<file path="src/rtl/multicycle_controller_pkg.sv">
// Shared opcode-class constants and controller state encoding.
// No logic; constants only.
// Not applicable: no datapath or flow control here.
package multicycle_controller_pkg;

  // Instruction classes carried in the top three opcode bits
  localparam logic [2:0] MEM_CLS = 3'b000;
  localparam logic [2:0] LDR_CLS = 3'b001;
  localparam logic [2:0] AND_CLS = 3'b010;
  localparam logic [2:0] NOT_CLS = 3'b011;
  localparam logic [2:0] SHF_CLS = 3'b100;
  localparam logic [2:0] ADD_CLS = 3'b101;
  localparam logic [2:0] DIV_CLS = 3'b110;
  localparam logic [2:0] ILL_CLS = 3'b111;

  // Sub-op bit that selects stm (1) over ldm (0) in the memory class
  localparam int STORE_BIT_POS = 0;

  typedef enum logic [2:0] {
    ST_FETCH,
    ST_DECODE,
    ST_MEM,
    ST_DIV,
    ST_WB,
    ST_TRAP
  } state_t;

endpackage

</file>
<file path="src/rtl/inst_classifier.sv">
// Decodes an opcode class into the control attributes the sequencer needs.
// Purely combinational, zero latency.
// No flow control; outputs follow inputs.
import multicycle_controller_pkg::*;

module inst_classifier (
  input  logic [2:0] op_class,
  input  logic       store_bit,
  output logic       is_mem,
  output logic       is_store,
  output logic       is_div,
  output logic       is_illegal,
  output logic       writes_reg
);

  // Class decode; only stores and trapped opcodes skip the register write
  always_comb begin
    is_mem     = (op_class == MEM_CLS);
    is_store   = is_mem && store_bit;
    is_div     = (op_class == DIV_CLS);
    is_illegal = (op_class == ILL_CLS);
    writes_reg = !is_illegal && !is_store;
  end

endmodule

</file>
<file path="src/rtl/multicycle_controller.sv">
// Multi-cycle control sequencer: fetch, decode, memory, divide, writeback, trap.
// ALU ops retire 2 cycles after accept; memory 2+W; divide 2+DIV_CYCLES.
// Accepts one instruction only in FETCH; stalls in MEM until mem_ack.
import multicycle_controller_pkg::*;

module multicycle_controller #(
  parameter int OPCODE_W   = 4,
  parameter int DIV_CYCLES = 8,
  parameter int SUB_W      = OPCODE_W - 3
) (
  input  logic                clk,
  input  logic                rst,
  input  logic                instr_valid,
  input  logic [OPCODE_W-1:0] opcode,
  output logic                instr_ready,
  input  logic                mem_ack,
  output logic                mem_req,
  output logic                mem_signal_write,
  output logic                reg_signal_write,
  output logic                pc_en,
  output logic [2:0]          op_class,
  output logic [SUB_W-1:0]    op_sub,
  output logic                div_busy,
  output logic                halted
);

  localparam int CNT_W = $clog2(DIV_CYCLES + 1);
  localparam logic [CNT_W-1:0] DIV_LOAD = CNT_W'(DIV_CYCLES - 1);

  state_t               state;
  logic [OPCODE_W-1:0]  ir;
  logic [CNT_W-1:0]     div_cnt;

  logic is_mem, is_store, is_div, is_illegal, writes_reg;

  assign op_class = ir[OPCODE_W-1 -: 3];
  assign op_sub   = ir[SUB_W-1:0];

  inst_classifier u_classifier (
    .op_class   (op_class),
    .store_bit  (op_sub[STORE_BIT_POS]),
    .is_mem     (is_mem),
    .is_store   (is_store),
    .is_div     (is_div),
    .is_illegal (is_illegal),
    .writes_reg (writes_reg)
  );

  // Sequencer: outputs are registered alongside the state they belong to,
  // so each branch sets the outputs for the state it is entering.
  always_ff @(posedge clk) begin
    if (rst) begin
      state            <= ST_FETCH;
      ir               <= '0;
      div_cnt          <= '0;
      instr_ready      <= 1'b1;
      mem_req          <= 1'b0;
      mem_signal_write <= 1'b0;
      reg_signal_write <= 1'b0;
      pc_en            <= 1'b0;
      div_busy         <= 1'b0;
      halted           <= 1'b0;
    end else begin
      instr_ready      <= 1'b0;
      mem_req          <= 1'b0;
      mem_signal_write <= 1'b0;
      reg_signal_write <= 1'b0;
      pc_en            <= 1'b0;
      div_busy         <= 1'b0;
      case (state)
        ST_FETCH: begin
          if (instr_valid) begin
            ir    <= opcode;
            state <= ST_DECODE;
          end else begin
            instr_ready <= 1'b1;
          end
        end
        ST_DECODE: begin
          if (is_illegal) begin
            state  <= ST_TRAP;
            halted <= 1'b1;
          end else if (is_mem) begin
            state            <= ST_MEM;
            mem_req          <= 1'b1;
            mem_signal_write <= is_store;
          end else if (is_div) begin
            state    <= ST_DIV;
            div_busy <= 1'b1;
            div_cnt  <= DIV_LOAD;
          end else begin
            state            <= ST_WB;
            pc_en            <= 1'b1;
            reg_signal_write <= writes_reg;
          end
        end
        ST_MEM: begin
          if (mem_ack) begin
            state            <= ST_WB;
            pc_en            <= 1'b1;
            reg_signal_write <= writes_reg;
          end else begin
            mem_req          <= 1'b1;
            mem_signal_write <= is_store;
          end
        end
        ST_DIV: begin
          // Counter only moves while nonzero, so it can never wrap
          if (div_cnt == '0) begin
            state            <= ST_WB;
            pc_en            <= 1'b1;
            reg_signal_write <= writes_reg;
          end else begin
            div_cnt  <= div_cnt - 1'b1;
            div_busy <= 1'b1;
          end
        end
        ST_WB: begin
          state       <= ST_FETCH;
          instr_ready <= 1'b1;
        end
        ST_TRAP: begin
          state <= ST_TRAP;
        end
        default: begin
          state       <= ST_FETCH;
          instr_ready <= 1'b1;
        end
      endcase
    end
  end

endmodule

</file>
<file path="config.mk">
export PLATFORM = ihp-sg13g2
export DESIGN_NAME = multicycle_controller
export DESIGN_NICKNAME = d
export VERILOG_FILES = /design/src/rtl/multicycle_controller_pkg.sv /design/src/rtl/inst_classifier.sv /design/src/rtl/multicycle_controller.sv
export SDC_FILE = /design/constraint.sdc
export NUM_CORES = 1
export LEC_CHECK = 0
export ABC_AREA = 0
export ABC_CLOCK_PERIOD_IN_PS = 800
export BUFFER_PORTS_ARGS = -buffer_cell sg13g2_buf_2
export CAP_MARGIN = 5
export CORE_MARGIN = 20
export CORE_UTILIZATION = 30
export CTS_CLUSTER_SIZE = 6
export DETAILED_ROUTE_END_ITERATION = 8
export PLACE_DENSITY = 0.62
export SETUP_SLACK_MARGIN = 0.15
export SLEW_MARGIN = 20
export SYNTH_ARGS = -nofsm -noshare
export SYNTH_HDL_FRONTEND = slang
export SYNTH_SLANG_ARGS = --single-unit
</file>
<file path="constraint.sdc">
create_clock -name clk -period 0.8 [get_ports clk]
set_input_delay 0.16 -clock clk [delete_from_list [all_inputs] [get_ports clk]]
set_output_delay 0.16 -clock clk [all_outputs]
set_load 0.05 [all_outputs]
</file>
After elaboration in Yosys (flattened, before gate mapping). Cells that the tools add are included.

Register bits: 18. Input port bits: 8. Logic and storage cells: 76.

Add/sub/neg operators: 1. Eq/ne operators: 13. Mux-type cells: 39. Reduce and logical (&&, ||, !) cells: 13.

Operator list (number): 1-bit 2-to-1 mux (21); 3-bit 2-to-1 mux (6); 4-bit 2-to-1 mux (4); 3-bit one-hot mux with 5 select lines (1); 2-bit inequality test (second input constant) (7); 3-bit equality test (second input constant) (3); 1-bit one-hot mux with 2 select lines (4); 4-bit one-hot mux with 2 select lines (1); 3-bit by 2-bit equality test with 1-bit output (second input constant) (2); 3-bit zero test (2); 1-bit one-hot mux with 3 select lines (2); 5-bit AND reduction (1); 4-bit zero test (1); 2-bit AND reduction (2); 4-bit OR reduction (1); 4-bit by 1-bit subtractor with 4-bit output (second input constant) (1); 3-bit by 1-bit equality test with 1-bit output (second input constant) (1); 3-bit AND reduction (1); 1-bit logical AND (2); 1-bit zero test (2); 2-bit nonzero test (1).

Depth between registers and ports, before layout. Gate-level depths: netlist (run 1).

Depth in word-level cells: 8. Mapped depth: 5. Mapped depth without buffers: 4.

Modules after synthesis. Synthesis (run 1) repeated with hierarchy kept, for this count alone.

Cell total of the unflattened synthesis: 107. Area, all modules: 1767.2 um^2.

By module, submodules not included: multicycle_controller (times used 1, cells each 101, area each 1705.5 um^2, sequential area each 881.8 um^2); inst_classifier (times used 1, cells each 6, area each 61.7 um^2, sequential area each 0.0 um^2).

Least setup slack after synthesis (run 1). No wires, ideal clock.

Path type: reg2reg. From: register ir[2]. To: register div_cnt[2]. Setup time: 0.138 ns. Arrival: 0.848 ns. Data required time: 0.662 ns. Path slack: -0.186 ns. Stages on the path, launching flop included: 5. Path buffers: 0. Period minus slack after synthesis: 0.986 ns. Cell sequence: dfrbpq_1 nand2_1 nor3_1 a22oi_1 a221oi_1.

Longest elaborated chain between the ends: 3. Elaborated cells between the ends (all ways): 7. Those cells by class: eq/ne: 5; reduce/logical: 2.

RTL lines: start, declared (line multicycle_controller.sv:31) `logic [OPCODE_W-1:0] ir;`; start signal, assigned (line multicycle_controller.sv:73) `ir <= opcode;`; 3-bit equality test, or another cell as far along (line inst_classifier.sv:21) `is_illegal = (op_class == ILL_CLS);`; 2-bit inequality test (no source line); 5-bit AND reduction (no source line) (*); end signal, assigned (line multicycle_controller.sv:114) `div_cnt <= div_cnt - 1'b1;`; end, declared (line multicycle_controller.sv:32) `logic [CNT_W-1:0] div_cnt;`.

Every way passes the cells marked *; elsewhere a longest branch is shown, timed or not. A chain may end at the register's enable or synchronous reset.

Final worst setup path (run 1).
From: register div_cnt[2]. To: register pc_en.

Longest elaborated chain between the ends: 3.

RTL lines: 4-bit zero test (line multicycle_controller.sv:109) `if (div_cnt == '0) begin`; 1-bit 2-to-1 mux (line multicycle_controller.sv:109); 1-bit one-hot mux with 3 select lines (line multicycle_controller.sv:70) `case (state)`; end signal, assigned (line multicycle_controller.sv:68) `pc_en <= 1'b0;`; end signal, assigned (line multicycle_controller.sv:93) `pc_en <= 1'b1;`; end signal, assigned (line multicycle_controller.sv:111) `pc_en <= 1'b1;`; end, declared (line multicycle_controller.sv:20) `output logic pc_en,`.

Every way passes these cells.

==> summary.md, run 1 <==
| Metric | Value |
|---|---|
| Initial antenna violation count | `0` |
| Fillcell total | `298` |
| RSZ-0062 raised after global routing | `yes` |
| Distinct cell type count after synthesis | `27` |
| Total Die Area | `about 13,000 sq um` |
| Ratio of final minimum period to clock period | `114%` |
| H-tree levels | `2` |
| Clock latency of the later-clocked register in the worst-skew pair | `between 0.15 and 0.2 ns` |
| Highest ir drop seen on vdd | `4.74 mV` |
| Residual antenna-violating net count after detailed routing | `0` |
| Placed wire-length estimate after detailed placement | `between 2000 and 3000 um` |
| GRT Util Overall | `3.92%` |
| Post-Route Setup TNS | `-0.814 ns` |
| Number of rows created at floorplan | `19` |
| Final critical delay including setup and external delays | `0.914 ns` |
| Sequential element share of the synthesized area | `51.1%` |
| Core Box Area | `5410 sq um` |
| Highest Clock Rate | `1090 MHz` |
| Setup violations, final | `13` |
| Vias per Instance | `5.23` |
| Final hold violation count | `0` |
| Routed vias | `988` |
| Root buf cell | `buf_4` |
| Number of max-fanout violations in the final report | `0` |
| Routability cong. | `0.500` |
| Wire length of the first global-routing pass | `about 5900 um` |
| Violations in the final reports | `setup timing` |
| Startpoint of the most critical hold path | `rst` |
| Clock transition at path regs | `0.04 ns` |
| Worst-case register-to-register setup slack | `-0.11 ns` |
| Post-DR wirelength/cell | `21.9 um` |
| Crit Reg-Reg Startpoint | `div_cnt[2]$_SDFFE_PP0P_` |
| Worst path required time | `around 0.86 ns` |
| Remaining design rule violation count | `0` |
| Initial standard-cell utilization of the core | `about a third` |
| Pin count of the biggest net entering global routing | `9` |
| Power density over cell area | `1030 nW/um^2` |
| Remaining global-route overflow | `0` |
| Element type at the critical path end | `flip-flop` |
| Number of maximum-capacitance violations | `0` |
| Kind of path behind the tightest hold check | `in -> reg` |
| Number of input and output port buffers inserted | `18` |
| Die boundary width | `116 um` |
| Warnings, synthesis | `1` |
| Setup ws final | `-0.114 ns` |
| Mapped Avg Cell Area | `roughly 17 sq um` |
| Status | `finished with violations` |
| Io pins | `19` |
| TritonCTS Buffers | `5` |
| CP arrival | `0.97 ns` |
| Final layout net count | `196` |
| Number of tapcells | `0` |
| Die span in y | `116 um` |
| Slew of the pin with the lowest slew margin | `0.191 ns` |
| Worst-case clock skew | `0.00646 ns` |
| Clock tree from TritonCTS | `done` |
| Amount of wire on Metal4 after detailed routing | `~300 um` |
| Sinks on Clock Net | `18` |
| Worst slew slack as a fraction of its limit | `92.4%` |
| Reg-to-Reg End | `pc_en$_SDFF_PP0_` |
| Via count of the first global-routing pass | `930` |
| Register bit count reported by yosys | `18` |
| Area used by multi-input combinational logic | `833 sq um` |
| Total routed wirelength | `4140 um` |
| Post-synthesis cell count | `101` |
| Hold buffer count at CTS | `0` |
| Largest registers ranked by flip-flop count | `div_cnt: 4 flops, ir: 4 flops, state: 3 flops` |
| Combined flip-flop and latch cell area | `904 sq um` |
| Sort of element at the start of the critical path | `flip-flop` |
| Place WS | `-0.0607 ns` |
| CP max FO | `2` |
| Initial DRC count | `79` |
| Antenna cell count | `0` |
| Leakage power | `188 nW` |
| Post-synthesis instance area | `about 1700 sq um` |
| Hold Crit Endpoint | `halted$_SDFFE_PP0P_` |
| Longest Clk Path Bufs | `2` |
| Max layer used | `Metal4` |
| Layout cell share with drive strength beyond 1 | `between 30% and 40%` |
| Pre-antenna DRT Iters | `4` |
| Number of cells on the worst reg-to-reg path | `6` |
| Hold Path Stages | `2` |
| Type of the worst setup path | `reg -> reg` |
| Final slew viol count | `0` |
| Syn-to-layout area delta | `63.3%` |
| Amount of wire on Metal3 after detailed routing | `1410 um` |
| Wire length the detailed router placed on Metal2 | `2440 um` |
## cells in the mapped netlist
| library cell | instances | area (sq um) |
|---|---|---|
| a21oi_1 | 12 | 109 |
| tiehi | 1 | 7.26 |
| nor3_1 | 4 | 36.3 |
| mux2_1 | 5 | 90.7 |
| nor2_1 | 5 | 36.3 |
| xor2_1 | 1 | 14.5 |
| nor2b_1 | 5 | 45.4 |
| and3_1 | 1 | 12.7 |
| inv_1 | 5 | 27.2 |
| nor2b_2 | 1 | 12.7 |
| a22oi_1 | 3 | 32.5 |
| nand3_1 | 3 | 27.2 |
| or2_1 | 4 | 36.3 |
| nand4_1 | 2 | 21.8 |
| dfrbpq_1 | 18 | 882 |
| buf_16 | 1 | 45.4 |
| nand2_1 | 4 | 29.0 |
| a21o_1 | 1 | 12.7 |
| or4_1 | 1 | 14.5 |
| nand3b_1 | 2 | 25.4 |
| o21ai_1 | 4 | 36.3 |
| and2_1 | 6 | 54.4 |
| nor4_1 | 1 | 10.9 |
| buf_2 | 2 | 18.1 |
| nand2b_1 | 7 | 63.5 |
| a221oi_1 | 1 | 14.5 |
| nor2_2 | 1 | 10.9 |
## routing by layer
metal | GRT usage (%) | vias to the layer above
Metal1 | - | 518
Metal2 | 11.1 | 424
Metal3 | 5.36 | 46
Metal4 | 0 | 0
Metal5 | 0 | -
## how the worst max path moves through the flow
| stage | to | start | slack (ns) |
|---|---|---|---|
| floorplan | ir[0]$_SDFFE_PP0P_ | state[2]$_SDFFE_PP0P_ | -0.08 |
| global placement | div_cnt[2]$_SDFFE_PP0P_ | state[0]$_SDFFE_PP0P_ | -0.05 |
| detailed placement | pc_en$_SDFF_PP0_ | state[0]$_SDFFE_PP0P_ | -0.06 |
| CTS | reg_signal_write$_SDFF_PP0_ | div_cnt[2]$_SDFFE_PP0P_ | -0.09 |
| global route | pc_en$_SDFF_PP0_ | div_cnt[3]$_SDFFE_PP0P_ | -0.16 |
| finish | pc_en$_SDFF_PP0_ | div_cnt[2]$_SDFFE_PP0P_ | -0.11 |
## cells in the final DEF (no fill, tap or decap), types with 2 or more instances in the layout
cell	instances
buf_1	32
tiehi	18
buf_2	18
dfrbpq_2	12
buf_8	12
a21oi_1	8
inv_1	7
nand2b_1	7
buf_4	7
dfrbpq_1	6
nor2_2	5
mux2_1	5
and2_1	5
a21oi_2	4
o21ai_1	4
or2_1	4
nor3_2	3
nor2b_2	3
nor2b_1	3
a22oi_1	3
nand3_1	3
buf_16	3
nand2_2	2
nand4_1	2
nand3b_1	2
nand2_1	2
## stage by stage
stage	std cells	utilization [%]	instance area [sq um]	total power, mW	hold slack (ns)
detailed placement	159	40.6	2200	2.09	0.290
global placement	159	40.6	2200	2.09	0.289
global route	189	52.1	2820	3.03	0.123
floorplan	118	-	1920	1.95	0.213
finish	189	52.1	2820	2.91	0.128
CTS	180	48.8	2640	2.78	0.127
## power breakdown
part	internal, mW	switching (mW)
combinational	0.548	0.463
sequential	1.36	0.0750
clock	0.251	0.215
## cell type report
class	instances	share of cell area (%)
timing repair buffer	66	29.6
clock inverter	2	0.386
tie	18	4.63
inverter	5	0.965
sequential	18	32.0
clock buffer	6	2.83
multi-input combinational	74	29.5
## critical path: stages (launching register included)
cell and delay, ns:
dfrbpq_2 0.19, or4_1 0.22, buf_4 0.09, a21oi_2 0.07
buf_1 0.09, nand2_2 0.06, a21oi_2 0.06
## cells by family after synthesis
| kind of cell | Yosys count | synth area share [%] |
|---|---|---|
| simple gates | 47 | 25.3 |
| flops | 18 | 51.1 |
| buf+inv | 8 | 5.25 |
| mux | 5 | 5.25 |
| xor+xnor | 1 | 0.840 |
| other cells | 1 | 0.420 |
| compound gates | 21 | 11.9 |
## what timing repair did
action,CTS,global route
gates resized for setup,41,18
endpoints found under the setup margin,29,28
setup buffers,13,9
pin swaps,11,7
endpoints found under the hold margin,0,0
No activity file was read; power rests on OpenSTA's default activity.
==> run 2, diff against run 1 <==
--- a/config.mk
+++ b/config.mk
@@ -5,11 +5,11 @@
 export SDC_FILE = /design/constraint.sdc
 export NUM_CORES = 1
 export LEC_CHECK = 0
-export ABC_AREA = 0
+export ABC_AREA = 1
 export ABC_CLOCK_PERIOD_IN_PS = 800
 export BUFFER_PORTS_ARGS = -buffer_cell sg13g2_buf_2
 export CAP_MARGIN = 5
-export CORE_MARGIN = 20
+export CORE_MARGIN = 24
 export CORE_UTILIZATION = 30
 export CTS_CLUSTER_SIZE = 6
 export DETAILED_ROUTE_END_ITERATION = 8
==> summary.md, run 2 <==
| Metric | Value |
|---|---|
| Status | `finished with violations` |
| Violations in the final reports | `setup timing` |
| Syn-to-layout area delta | `56.7%` |
| Final critical delay including setup and external delays | `0.877 ns` |
| Ratio of final minimum period to clock period | `110%` |
| Setup ws final | `-0.0770 ns` |
| Slew of the pin with the lowest slew margin | `around 0.16 ns` |
| Routing usage on Metal2 | `under 10%` |
| GR Util Metal4 | `0%` |
| Longest Clk Path Bufs | `2` |
| Pre-antenna DRT Iters | `4` |
| Hold buffer count at CTS | `0` |
| Cell-by-cell listing of the critical path | `nor2_2 > nand3_1 > nand2_1 > nor2_2 > buf_1 > a21oi_1` |
| Initial standard-cell utilization of the core | `32.0%` |
| Kind of path behind the tightest hold check | `in -> reg` |
| Area fraction of the dominant cell type after synthesis | `50.6%` |
| Remaining global-route overflow | `0` |
| Register bit count reported by yosys | `18` |
| Leakage power | `190 nW` |
| CP arrival | `approximately 0.94 ns` |
| Sequential element share of the synthesized area | `50.6%` |
| Vias per Instance | `roughly 4.9` |
| Total Die Area | `15,400 sq um` |
| Highest ir drop seen on vdd | `12.5 mV` |
| Worst path required time | `0.86 ns` |
| Place WS | `-0.0703 ns` |
| Final hold violation count | `0` |
| Highest cell delay on the worst timing path | `approximately 0.23 ns` |
| Worst slew slack as a fraction of its limit | `93.4%` |
| CP max FO | `7` |
| H-tree levels | `2` |
| Distinct cell type count after synthesis | `22` |
| Sinks on Clock Net | `18` |
| Number of max-fanout violations in the final report | `0` |
| Clock tree from TritonCTS | `done` |
| Die span in y | `about 120 um` |
| Number of tapcells | `0` |
| Io pins | `19` |
| Placed wire-length estimate after detailed placement | `roughly 2800 um` |
| Die boundary width | `around 120 um` |
| Mapped Avg Cell Area | `15.0 sq um` |
| Setup violations, final | `16` |
| Critical Path Most Common Cell | `nor2_2` |
| Pin count of the biggest net entering global routing | `9` |
| Wire length of the first global-routing pass | `5770 um` |
| Top flip-flop cell by instance count after synthesis | `dfrbpq_1` |
| Layout Cells excl Fill | `196` |
| Buffer and inverter count on the worst path | `1` |
| TritonCTS Buffers | `5` |
| Post-synthesis cell count | `116` |
| Antenna cell count | `0` |
| Number of input and output port buffers inserted | `18` |
| Via count of the first global-routing pass | `between 900 and 1k` |
| Final slew viol count | `0` |
| Clock transition at path regs | `roughly 0.04 ns` |
| Post-Place Cells | `around 170` |
| Element type at the critical path end | `flip-flop` |
| Number of rows created at floorplan | `19` |
| Root buf cell | `buf_4` |
| Critical Path Slowest Stage Cell | `dfrbpq_2` |
| Total routed wirelength | `roughly 3700 um` |
| Most common cell in the netlist | `dfrbpq_1` |
| Worst-case clock skew | `between 0.004 and 0.005 ns` |
| GRT Util Overall | `3.34%` |
| Sort of element at the start of the critical path | `flip-flop` |
| Routed vias | `957` |
| Highest Clock Rate | `1140 MHz` |
| Core Box Area | `5450 sq um` |
| Number of maximum-capacitance violations | `0` |
| Post-synth top cells | `dfrbpq_1, nor2_1, a21oi_1` |
| Residual antenna-violating net count after detailed routing | `0` |
| Cell class contributing the biggest share of worst-path delay | `simple AND/OR/NAND/NOR gates` |
| Initial antenna violation count | `0` |
| Power density over cell area | `roughly 1300 nW/um^2` |
| Post-DR wirelength/cell | `around 19 um` |
| RSZ-0062 raised after global routing | `yes` |
| Clock latency of the later-clocked register in the worst-skew pair | `0.19 ns` |
| Tot Pwr | `3.63 mW` |
| Largest registers ranked by flip-flop count | `div_cnt: 4 flops, ir: 4 flops, state: 3 flops` |
| Type of the worst setup path | `reg -> reg` |
| Layout cell share with drive strength beyond 1 | `42.9%` |
| Remaining design rule violation count | `0` |
| Final layout net count | `203` |
| Warnings, synthesis | `1` |
| Post-synthesis instance area | `1740 sq um` |
| Initial DRC count | `22` |
| Most used cells in the layout excluding fill and tap cells | `buf_1, tiehi, buf_8` |
| Highest-utilization routing layer at the global route stage | `Metal2` |
| Most common cell after layout, fill and taps aside | `buf_1` |
| Routability cong. | `0.483` |
| Fraction of Metal3 tracks used by global routing | `5.38%` |
| Leading post-synthesis cells by cell area | `dfrbpq_1, a21oi_1, nor2_1` |
| Largest area contributor in the netlist | `dfrbpq_1` |
## run 2: changes by cell type in the layout (fill, tap and decap cells not counted), sizes merged, moves of 6 or more
cell and change:
and2 -6, nand2 +10, inv +12, nor2 +15, o21ai +6, buf -10, nand2b -6
## run 2: path summary, 6_finish.rpt
path | from | endpoint | slack (ns) | depth (start not counted)
worst max-delay path | state[2]$_SDFFE_PP0P_ | state[0]$_SDFFE_PP0P_ | -0.08 | 6
worst min-delay path | rst | halted$_SDFFE_PP0P_ | 0.14 | 2
worst max register to register | state[2]$_SDFFE_PP0P_ | state[0]$_SDFFE_PP0P_ | -0.08 | 6
worst min register to register | halted$_SDFFE_PP0P_ | halted$_SDFFE_PP0P_ | 0.31 | 2
## run 2: worst reg2reg max path: stages (launching register included)
cell and delay, ns:
dfrbpq_2 0.23, nor2_2 0.09, nand3_1 0.16, nand2_1 0.08, nor2_2 0.06, buf_1 0.07
a21oi_1 0.06
## run 2: timing repair
item,4_1_cts,5_1_grt
gates resized for setup,38,17
endpoints found under the setup margin,29,28
pin swaps,16,16
setup buffers,5,9
## run 2: metal layers
layer   wire length [um]  share of wire [%]
Metal2              2000                 54
Metal3              1680                 45
Metal4                48                1.3
Metal5                 0                  0
## run 2: where the power goes
part	switching (mW)	total, mW	internal (mW)
combinational	0.797	1.55	0.749
sequential	0.150	1.63	1.47
clock	0.211	0.462	0.251
total	1.16	3.63	2.47
## run 2: cell families after synthesis
family | count (synthesis) | share of synthesized area (%)
buf+inv | 18 | 7.08
flops | 18 | 50.6
compound gates | 27 | 14.8
simple gates | 52 | 27.2
other cells | 1 | 0.416
## run 2: final cells by class
cell class | count | area, sq um
tie | 18 | 131
clock inverter | 2 | 10.9
clock buffer | 6 | 79.8
fill | 317 | 2710
sequential | 18 | 902
multi-input combinational | 79 | 816
inverter | 17 | 129
timing repair buffer | 56 | 664
## run 2: per-stage QoR
step	hold WS [ns]	cell area, sq um	utilization [%]	setup TNS [ns]
floorplan	0.297	1890	-	0
global placement	0.286	2230	41.0	-0.183
detailed placement	0.288	2230	41.0	-0.435
CTS	0.127	2570	47.3	-0.244
global route	0.130	2730	50.2	-1.46
finish	0.140	2730	50.2	-0.612
==> run 3, diff against run 2 <==
--- a/config.mk
+++ b/config.mk
@@ -18,4 +18,5 @@
 export SLEW_MARGIN = 20
 export SYNTH_ARGS = -nofsm -noshare
 export SYNTH_HDL_FRONTEND = slang
+export SYNTH_HIERARCHICAL = 1
 export SYNTH_SLANG_ARGS = --single-unit
==> summary.md, run 3 <==
| Metric | Value |
|---|---|
| Status | `finished with violations` |
| Violations in the final reports | `setup timing` |
| Final slew viol count | `0` |
| Worst path required time | `0.87 ns` |
| Total Die Area | `15,600 sq um` |
| Slew of the pin with the lowest slew margin | `0.181 ns` |
| Largest area contributor in the netlist | `dfrbpq_1` |
| Type of the worst setup path | `reg -> reg` |
| Wire length of the first global-routing pass | `roughly 5900 um` |
| TritonCTS Buffers | `5` |
| Remaining design rule violation count | `0` |
| Part of the power in registers | `44.4%` |
| Number of tapcells | `0` |
| Sinks on Clock Net | `18` |
| Hold Crit Endpoint | `ir[2]$_SDFFE_PP0P_` |
| Ratio of final minimum period to clock period | `118%` |
| Routed vias | `986` |
| Warnings, synthesis | `4` |
| Syn-to-layout area delta | `54.7%` |
| Vias per Instance | `between 4 and 5` |
| Area fraction of the dominant cell type after synthesis | `49.6%` |
| Post-synthesis cell count | `123` |
| Largest registers ranked by flip-flop count | `div_cnt: 4 flops, ir: 4 flops, state: 3 flops` |
| CP max FO | `4` |
| Worst slew slack as a fraction of its limit | `between 90% and 100%` |
| Post-DR wirelength/cell | `17.6 um` |
| Die boundary width | `roughly 120 um` |
| Internal power summed over all cells | `2.44 mW` |
| Combinational cell fraction of total power | `42.5%` |
| Switching part of the total power | `a little under a third` |
| Antenna cell count | `0` |
| Setup violations, final | `18` |
| Initial standard-cell utilization of the core | `32.2%` |
| Root buf cell | `buf_4` |
| Die span in y | `125 um` |
| Core Box Area | `about 5500 sq um` |
| Clock tree from TritonCTS | `done` |
| Reg-to-Reg End | `div_cnt[2]$_SDFFE_PP0P_` |
| Pre-antenna DRT Iters | `4` |
| Clock power frac | `13.2%` |
| Remaining global-route overflow | `0` |
| Startpoint of the most critical hold path | `opcode[2]` |
| Final layout net count | `213` |
| Number of maximum-capacitance violations | `0` |
| Number of input and output port buffers inserted | `18` |
| Number of max-fanout violations in the final report | `0` |
| Most common cell after layout, fill and taps aside | `buf_1` |
| Hold buffer count at CTS | `0` |
| Hold Path Stages | `3` |
| Total routed wirelength | `3620 um` |
| GRT Util Overall | `3.42%` |
| Mapped Avg Cell Area | `14.4 sq um` |
| Number of rows created at floorplan | `19` |
| Finished Cell Area | `2750 sq um` |
| Routability cong. | `0.485` |
| Clock latency of the later-clocked register in the worst-skew pair | `~0.19 ns` |
| Top flip-flop cell by instance count after synthesis | `dfrbpq_1` |
| Setup ws final | `-0.143 ns` |
| Most used cells in the layout excluding fill and tap cells | `buf_1, tiehi, inv_1` |
| Distinct cell type count after synthesis | `23` |
| RSZ-0062 raised after global routing | `yes` |
| Via count of the first global-routing pass | `about 970` |
| Clock transition at path regs | `approximately 0.050 ns` |
| Layout Cells excl Fill | `206` |
| Longest Clk Path Bufs | `2` |
| Post-Place Cells | `186` |
| Worst-case register-to-register setup slack | `-0.14 ns` |
| Net switching power of the design | `1.13 mW` |
| H-tree levels | `2` |
| Sequential element share of the synthesized area | `49.6%` |
| Final design utilization | `49.8%` |
| Initial DRC count | `57` |
| Io pins | `19` |
| Initial antenna violation count | `0` |
| Power density over cell area | `1300 nW/um^2` |
| Kind of path behind the tightest hold check | `in -> reg` |
| Residual antenna-violating net count after detailed routing | `0` |
| Layout cell share with drive strength beyond 1 | `about two fifths` |
| Highest Clock Rate | `around 1100 MHz` |
| Place WS | `-0.154 ns` |
| Final critical delay including setup and external delays | `0.943 ns` |
| Leading post-synthesis cells by cell area | `dfrbpq_1, nand2_1, inv_1` |
| Element type at the critical path end | `flip-flop` |
| Worst-case clock skew | `roughly 0.010 ns` |
| CP arrival | `1.01 ns` |
| Post-synthesis instance area | `1780 sq um` |
| Placed wire-length estimate after detailed placement | `2800 um` |
| Pin count of the biggest net entering global routing | `9` |
| Sort of element at the start of the critical path | `flip-flop` |
| Number of cells on the worst reg-to-reg path | `7` |
| Cell area after placement | `2290 sq um` |
| Register bit count reported by yosys | `18` |
| Final hold violation count | `0` |
| Leakage power | `192 nW` |
| Post-synth top cells | `dfrbpq_1, inv_1, nand2_1` |
| Crit Reg-Reg Startpoint | `ir[3]$_SDFFE_PP0P_` |
| Highest ir drop seen on vdd | `9.74 mV` |
run 3: cell count changes after synthesis, moves of 3 or more:
cell      previous run  this run
nor2_1              16        11
nand2_1             10        16
nor3_2               4         1
nand2b_1             1         4
a21oi_1             14         8
nand3_1              6         9
inv_1               13        18
run 3: how the worst max path moves through the flow:
stage / startpoint / endpoint / slack (ns)
3_5_place_dp: ir[1]$_SDFFE_PP0P_ / div_cnt[0]$_SDFFE_PP0P_ / -0.15
4_1_cts: ir[3]$_SDFFE_PP0P_ / div_cnt[0]$_SDFFE_PP0P_ / -0.11
3_3_place_gp: ir[3]$_SDFFE_PP0P_ / div_cnt[2]$_SDFFE_PP0P_ / -0.11
5_1_grt: ir[3]$_SDFFE_PP0P_ / div_cnt[2]$_SDFFE_PP0P_ / -0.21
2_1_floorplan: ir[3]$_SDFFE_PP0P_ / div_cnt[1]$_SDFFE_PP0P_ / -0.13
6_report: ir[3]$_SDFFE_PP0P_ / div_cnt[2]$_SDFFE_PP0P_ / -0.14
run 3: kinds of logic after synthesis:
logic type             count (synthesis)  synth area share, %
and+or+nand+nor                       62                 31.3
DFF                                   18                 49.6
other                                  1                0.409
buffers and inverters                 22                 7.46
AOI/OAI and AO/OA                     20                 11.2
run 3: final cells by class:
type	count	area, sq um
Clock inverter	2	10.9
Timing Repair Buffer	59	673
Multi-Input combinational cell	82	820
Fill cell	328	2770
Inverter	21	136
Clock buffer	6	79.8
Tie cell	18	131
Sequential cell	18	898
run 3: critical path: stages (launching register included):
cell and delay (ns):
dfrbpq_2 0.21, nand3_1 0.15, inv_2 0.06, nor2_2 0.04, nand3_1 0.05, buf_4 0.10
nand3_1 0.11, a21oi_2 0.10
run 3: routing by layer:
metal   wire length [um]  track usage (%)
Metal5                 0                0
Metal4                66                0
Metal3              1320             4.68
Metal2              2240             9.58
run 3: power by group through the flow:
stage	sequential, mW	clock [mW]	combinational [mW]
after floorplan	1.76	0	0.538
after global placement	1.57	0	1.10
after detailed placement	1.57	0	1.12
after CTS	1.57	0.486	1.40
after global routing	1.60	0.529	1.65
final	1.59	0.470	1.52
run 3: per-stage QoR:
| step | hold WS [ns] | TNS (ns) | power, mW |
|---|---|---|---|
| floorplan | 0.253 | -0.886 | 2.30 |
| global placement | 0.264 | -0.735 | 2.67 |
| detailed placement | 0.271 | -1.08 | 2.70 |
| CTS | 0.170 | -0.980 | 3.46 |
| global route | 0.164 | -2.55 | 3.78 |
| finish | 0.175 | -1.35 | 3.58 |
run 3: timing repair:
item / CTS / global route
gates resized for setup: 32 / 20
endpoints found under the setup margin: 29 / 29
pin swaps: 16 / 4
endpoints found under the hold margin: 0 / 0
setup buffers: 10 / 2
